`config.mk`:
```
export PLATFORM = asap7
export DESIGN_NAME = vga_scanout
export DESIGN_NICKNAME = d
export VERILOG_FILES = /design/src/rtl/vga_scanout.sv
export SDC_FILE = /design/constraint.sdc
export NUM_CORES = 1
export LEC_CHECK = 0
export BUFFER_PORTS_ARGS = -buffer_cell BUFx4_ASAP7_75t_R
export CORE_ASPECT_RATIO = 1.4
export CORE_MARGIN = 1.5
export CORE_UTILIZATION = 42
export CORNER = WC
export DETAILED_ROUTE_END_ITERATION = 8
export SLEW_MARGIN = 25
export SYNTH_ARGS = -nofsm -noshare
export SYNTH_HDL_FRONTEND = slang
export SYNTH_SLANG_ARGS = --single-unit
export TNS_END_PERCENT = 20
```
`constraint.sdc`:
```
# times in ps, capacitances in fF
create_clock -name clk -period 990 [get_ports clk]
set_input_delay 198 -clock clk [delete_from_list [all_inputs] [get_ports clk]]
set_output_delay 198 -clock clk [all_outputs]
set_load 5 [all_outputs]
```
`src/rtl/vga_scanout.sv`:
```
// vga_scanout: framebuffer scan-out engine.
// Derives a pixel strobe from the system clock, generates VGA timing,
// issues one framebuffer read per visible pixel and expands RGB332 to 8/8/8.
// Sync and blank travel through a delay line matching the read latency.
module vga_scanout #(
   parameter int unsigned H_ACTIVE   = 640,
   parameter int unsigned H_FP       = 16,
   parameter int unsigned H_SYNC     = 96,
   parameter int unsigned H_BP       = 48,
   parameter int unsigned V_ACTIVE   = 480,
   parameter int unsigned V_FP       = 10,
   parameter int unsigned V_SYNC     = 2,
   parameter int unsigned V_BP       = 33,
   parameter int unsigned FB_LATENCY = 2,
   parameter int unsigned ADDR_W     = 19
) (
   input  logic              clk,
   input  logic              reset,
   input  logic [ADDR_W-1:0] fb_base,
   output logic              fb_rd,
   output logic [ADDR_W-1:0] fb_addr,
   input  logic [7:0]        fb_data,
   output logic              VGA_CLK,
   output logic [7:0]        VGA_R,
   output logic [7:0]        VGA_G,
   output logic [7:0]        VGA_B,
   output logic              VGA_HS,
   output logic              VGA_VS,
   output logic              VGA_BLANK_N,
   output logic              VGA_SYNC_N,
   output logic              frame_start
);

   localparam int unsigned H_TOTAL = H_ACTIVE + H_FP + H_SYNC + H_BP;
   localparam int unsigned V_TOTAL = V_ACTIVE + V_FP + V_SYNC + V_BP;
   localparam int unsigned HW      = $clog2(H_TOTAL);
   localparam int unsigned VW      = $clog2(V_TOTAL);

   logic              phase;
   logic              tick;
   logic [HW-1:0]     h;
   logic [VW-1:0]     v;
   logic [ADDR_W-1:0] addr;
   logic              visible;
   logic              hs_n;
   logic              vs_n;
   logic              frame_top;
   logic [2:0]        dly [FB_LATENCY];
   logic [2:0]        tail;
   logic [2:0]        r3;
   logic [2:0]        g3;
   logic [1:0]        b2;

   assign tick      = phase;
   assign VGA_CLK   = phase;
   assign VGA_SYNC_N = 1'b0;

   assign visible   = (h < HW'(H_ACTIVE)) && (v < VW'(V_ACTIVE));
   assign hs_n      = !((h >= HW'(H_ACTIVE + H_FP)) && (h < HW'(H_ACTIVE + H_FP + H_SYNC)));
   assign vs_n      = !((v >= VW'(V_ACTIVE + V_FP)) && (v < VW'(V_ACTIVE + V_FP + V_SYNC)));
   assign frame_top = (h == '0) && (v == '0);

   // Frame start is the tick spent at (0,0); its read uses fb_base directly,
   // so the first pixel after reset or wrap already addresses the new base.
   assign frame_start = tick && frame_top;
   assign fb_rd       = tick && visible;
   assign fb_addr     = frame_start ? fb_base : addr;

   assign tail = dly[FB_LATENCY-1];
   assign r3   = fb_data[7:5];
   assign g3   = fb_data[4:2];
   assign b2   = fb_data[1:0];

   // Pixel phase and horizontal/vertical position counters
   always_ff @(posedge clk or posedge reset) begin
      if (reset) begin
         phase <= 1'b0;
         h     <= '0;
         v     <= '0;
      end else begin
         phase <= ~phase;
         if (tick) begin
            if (h == HW'(H_TOTAL - 1)) begin
               h <= '0;
               v <= (v == VW'(V_TOTAL - 1)) ? '0 : v + 1'b1;
            end else begin
               h <= h + 1'b1;
            end
         end
      end
   end

   // Read address: reload from fb_base at frame start, step once per visible read
   always_ff @(posedge clk or posedge reset) begin
      if (reset) begin
         addr <= '0;
      end else if (frame_start) begin
         addr <= fb_base + ADDR_W'(1);
      end else if (fb_rd) begin
         addr <= addr + ADDR_W'(1);
      end
   end

   // Delay line for {visible, hs_n, vs_n}; cleared to the idle (blank, syncs high) value
   always_ff @(posedge clk or posedge reset) begin
      if (reset) begin
         for (int unsigned i = 0; i < FB_LATENCY; i++) dly[i] <= 3'b011;
      end else if (tick) begin
         dly[0] <= {visible, hs_n, vs_n};
         for (int unsigned i = 1; i < FB_LATENCY; i++) dly[i] <= dly[i-1];
      end
   end

   // Output registers: sync/blank from the delay-line tail, colour expanded from fb_data
   always_ff @(posedge clk or posedge reset) begin
      if (reset) begin
         VGA_BLANK_N <= 1'b0;
         VGA_HS      <= 1'b1;
         VGA_VS      <= 1'b1;
         VGA_R       <= '0;
         VGA_G       <= '0;
         VGA_B       <= '0;
      end else if (tick) begin
         VGA_BLANK_N <= tail[2];
         VGA_HS      <= tail[1];
         VGA_VS      <= tail[0];
         if (tail[2]) begin
            VGA_R <= {r3, r3, r3[2:1]};
            VGA_G <= {g3, g3, g3[2:1]};
            VGA_B <= {b2, b2, b2, b2};
         end else begin
            VGA_R <= '0;
            VGA_G <= '0;
            VGA_B <= '0;
         end
      end
   end

endmodule

```
==> results.py <==
metrics = {
    "sta": {
        "slew_viol_final": 0,
        "setup_tns_ps": 0,
        "setup_viol": 0,
        "finalWorstPathRequiredPeriod_ps": 903.9,
        "timing.final.crit_share_pct": 91.30,
        "fin_skew_ps": 6.629,
        "fmax_mhz": 1106,
        "tightest_slew_ps": 214.5,
        "slew_headroom_pct": 32.97,
        "rsz0062_at_grt": "no",
        "hold_viol": 0,
    },
    "clock_tree": {
        "cts_sinks": 57,
        "clk_latency_ps": 89,
        "cts_hold_buf": 0,
        "post-cts-setup-buffers": 0,
        "cts_buffers": 9,
        "cts.repair.resized": 0,
        "ctsRootBufferMaster": "BUFx4",
        "cts.path.max_buffers": 2,
        "htreeDepth": 3,
        "path_clk_slew_ps": 32,
        "cts_tree": "built",
    },
    "drt": {
        "firstDrtPassIters": 5,
        "avgRoutedWirePerCell_um": 1.873,
        "drc_errors": 0,
        "vias": 3603,
        "detail-route-antenna-nets": 0,
        "vias_per_cell": 6.255,
        "wirelength_um": 1079,
        "drt-initial-drc-count": 78,
    },
    "yosys": {
        "yosysTopAreaCell": "DFFASRHQNx1",
        "yosysUniqueCellTypes": 40,
        "yosysTopAreaCellShare_pct": 41.97,
        "async_flop_share_pct": 100.0,
        "yosys_warnings": 1,
        "yosysSeqAreaShare_pct": 41.97,
        "synthesis.area_um2": 51.48,
        "ys_top_cells_by_area": "DFFASRHQNx1 (42%), AO21x1 (6.1%), NOR2x1 (5.8%)",
        "synth_area_per_cell_um2": 0.1380,
        "synth_cells": 373,
        "ys.flop_type": "DFFASRHQNx1",
        "synth-seq-cells": 57,
    },
    "cells_and_area": {
        "drive_gt1_share_pct": 32.71,
        "syn2layout_area_growth_pct": 22.51,
        "layout_commonest_cell": "BUFx4",
        "final_cell_mix": "BUFx4 (86), DFFASRHQNx1 (57), TIEHIx1 (57)",
        "fin_nets": 504,
        "fin_util_pct": 52.10,
        "num-fill-cells": 707,
        "n_antenna_cell": 0,
    },
    "grt": {
        "grt_pass1_wl_um": 1723,
        "grt_pass1_vias": 3382,
        "grt_max_degree": 39,
        "grt_remaining_overflow": 0,
        "grt_usage_pct": 6.716,
    },
    "setup_path": {
        "start_kind": "flip-flop",
        "critPathSlowestCell": "AND3x1",
        "cp-end-kind": "output pin",
        "arrival_ps": 706,
        "required_ps": 792,
        "crit_fanout": 16,
        "cpPeakStageDelay_ps": 150,
        "criticalPathCategory": "flip-flop to output pin",
        "cp_cell_sequence": "AND4x1 -> AND5x1 -> AND3x1 -> NOR2x1 -> AO21x1 -> BUFx4",
    },
    "job": {
        "drv_cap": 0,
    },
    "placement": {
        "hpwl_um": 817.3,
        "place.gp.congestion": 0.5424,
        "io_buffers": 77,
    },
    "floorplanning": {
        "core_um2": 121.1,
        "die_h_um": 16.10,
        "boundaryPins": 79,
        "die_area_um2": 198.9,
        "die_x_um": 12.36,
        "start_util_pct": 42.52,
        "rows": 48,
    },
    "pwr": {
        "p_leak_nw": 660.7,
        "power_density_mw_per_mm2": 2340,
        "peakVddDrop_v": 0.0009518,
    },
    "outcome": {
        "outcome": "finished clean",
    },
    "worst_hold_path": {
        "hp-class": "flip-flop to flip-flop",
    },
}
## flip-flops by register name, summed over array words and instances (netlist names)
register,count
VGA_B,2
VGA_BLANK_N,1
VGA_CLK,1
VGA_G,3
VGA_HS,1
VGA_R,3
VGA_VS,1
addr,19
dly,3
h,10
tail,3
v,10
## final cells by class
class | instances | area, um^2 | area share (%)
tie cells | 58 | 2.537 | 4.022
inverters | 41 | 1.852 | 2.936
clock buffers | 12 | 1.371 | 2.173
repair buffers | 80 | 8.077 | 12.81
well taps | 96 | 2.799 | 4.438
multi-input cells | 228 | 24.52 | 38.88
flip-flops and latches | 57 | 21.61 | 34.26
clock inverters | 4 | 0.3062 | 0.4854
## through the flow
| step | area (um^2) | worst slack, ps | power, mW | cells | hold slack, ps |
|---|---|---|---|---|---|
| 2_1_floorplan | 53.93 | 300.7 | 0.09682 | 429 | 79.65 |
| 3_3_place_gp | 61.40 | 202.1 | 0.1076 | 560 | 83.16 |
| 3_5_place_dp | 61.40 | 189.7 | 0.1077 | 560 | 82.85 |
| 4_1_cts | 63.07 | 88.74 | 0.1488 | 576 | 83.03 |
| 5_1_grt | 63.07 | 62.12 | 0.1531 | 576 | 85.99 |
| 6_report | 63.07 | 86.09 | 0.1476 | 576 | 82.65 |
## report_power, final
part | internal [mW] | total, mW | switching, mW | leakage, nW
Combinational | 0.0259 | 0.0541 | 0.0277 | 497
Sequential | 0.0474 | 0.0524 | 0.00495 | 136
Clock | 0.0208 | 0.0411 | 0.0202 | 27.9
Total | 0.0941 | 0.148 | 0.0529 | 661
## final timing paths
check	startpoint	end	slack (ps)	depth (start not counted)
worst max-delay path	v[3]$_DFFE_PP0P_	fb_addr[15]	86	6
worst min-delay path	addr[13]$_DFFE_PP0P_	addr[13]$_DFFE_PP0P_	83	1
worst max register to register	v[3]$_DFFE_PP0P_	addr[11]$_DFFE_PP0P_	188	8
worst min register to register	addr[13]$_DFFE_PP0P_	addr[13]$_DFFE_PP0P_	83	1
max in group asynchronous	reset	dly[3]$_DFFE_PP1P_	609	3
min in group asynchronous	reset	VGA_G[6]$_DFFE_PP0P_	158	2
## cell families after synthesis
kind of cell | count (synthesis) | share of synthesized area [%]
other | 2 | 0.1699
AO/OA/AOI/OAI | 80 | 16.82
AND/OR/NAND/NOR | 126 | 23.96
flip-flops | 57 | 41.97
XOR/XNOR | 22 | 6.854
buffers and inverters | 86 | 10.22
## layer usage
layer  track usage [%]  up-vias  wire (um)
M1                   -     1377          -
M6                   0        0          0
M5               2.857        0         62
M7                   0        -          0
M4               1.982       63         62
M2               13.99     1969        392
M3               13.87      194        563
## critical path, delay by kind of cell (launching register included)
| kind | cells | cell delay [ps] |
|---|---|---|
| AO/OA/AOI/OAI | 1 | 56 |
| buffers and inverters | 1 | 59 |
| flip-flops | 1 | 116 |
| AND/OR/NAND/NOR | 4 | 382 |
## synth_stat cells, types with 2 or more instances
master       count
DFFASRHQNx1     57
BUFx3            7
XOR2x2          18
OA21x2          13
XNOR2x2          4
OAI22x1          3
AND3x1          15
BUFx2           37
OR3x1           13
AO21x1          36
OR5x1            2
AOI22x1          2
NOR2x1          34
AO22x1           9
AND5x1           5
INVx1           40
AOI21x1          4
AND4x1          13
OAI21x1          7
NAND3x1          3
OR4x1            4
NAND2x1         16
AND2x2          10
OR2x2            5
Note: power is estimated with default switching activity, not from simulation.
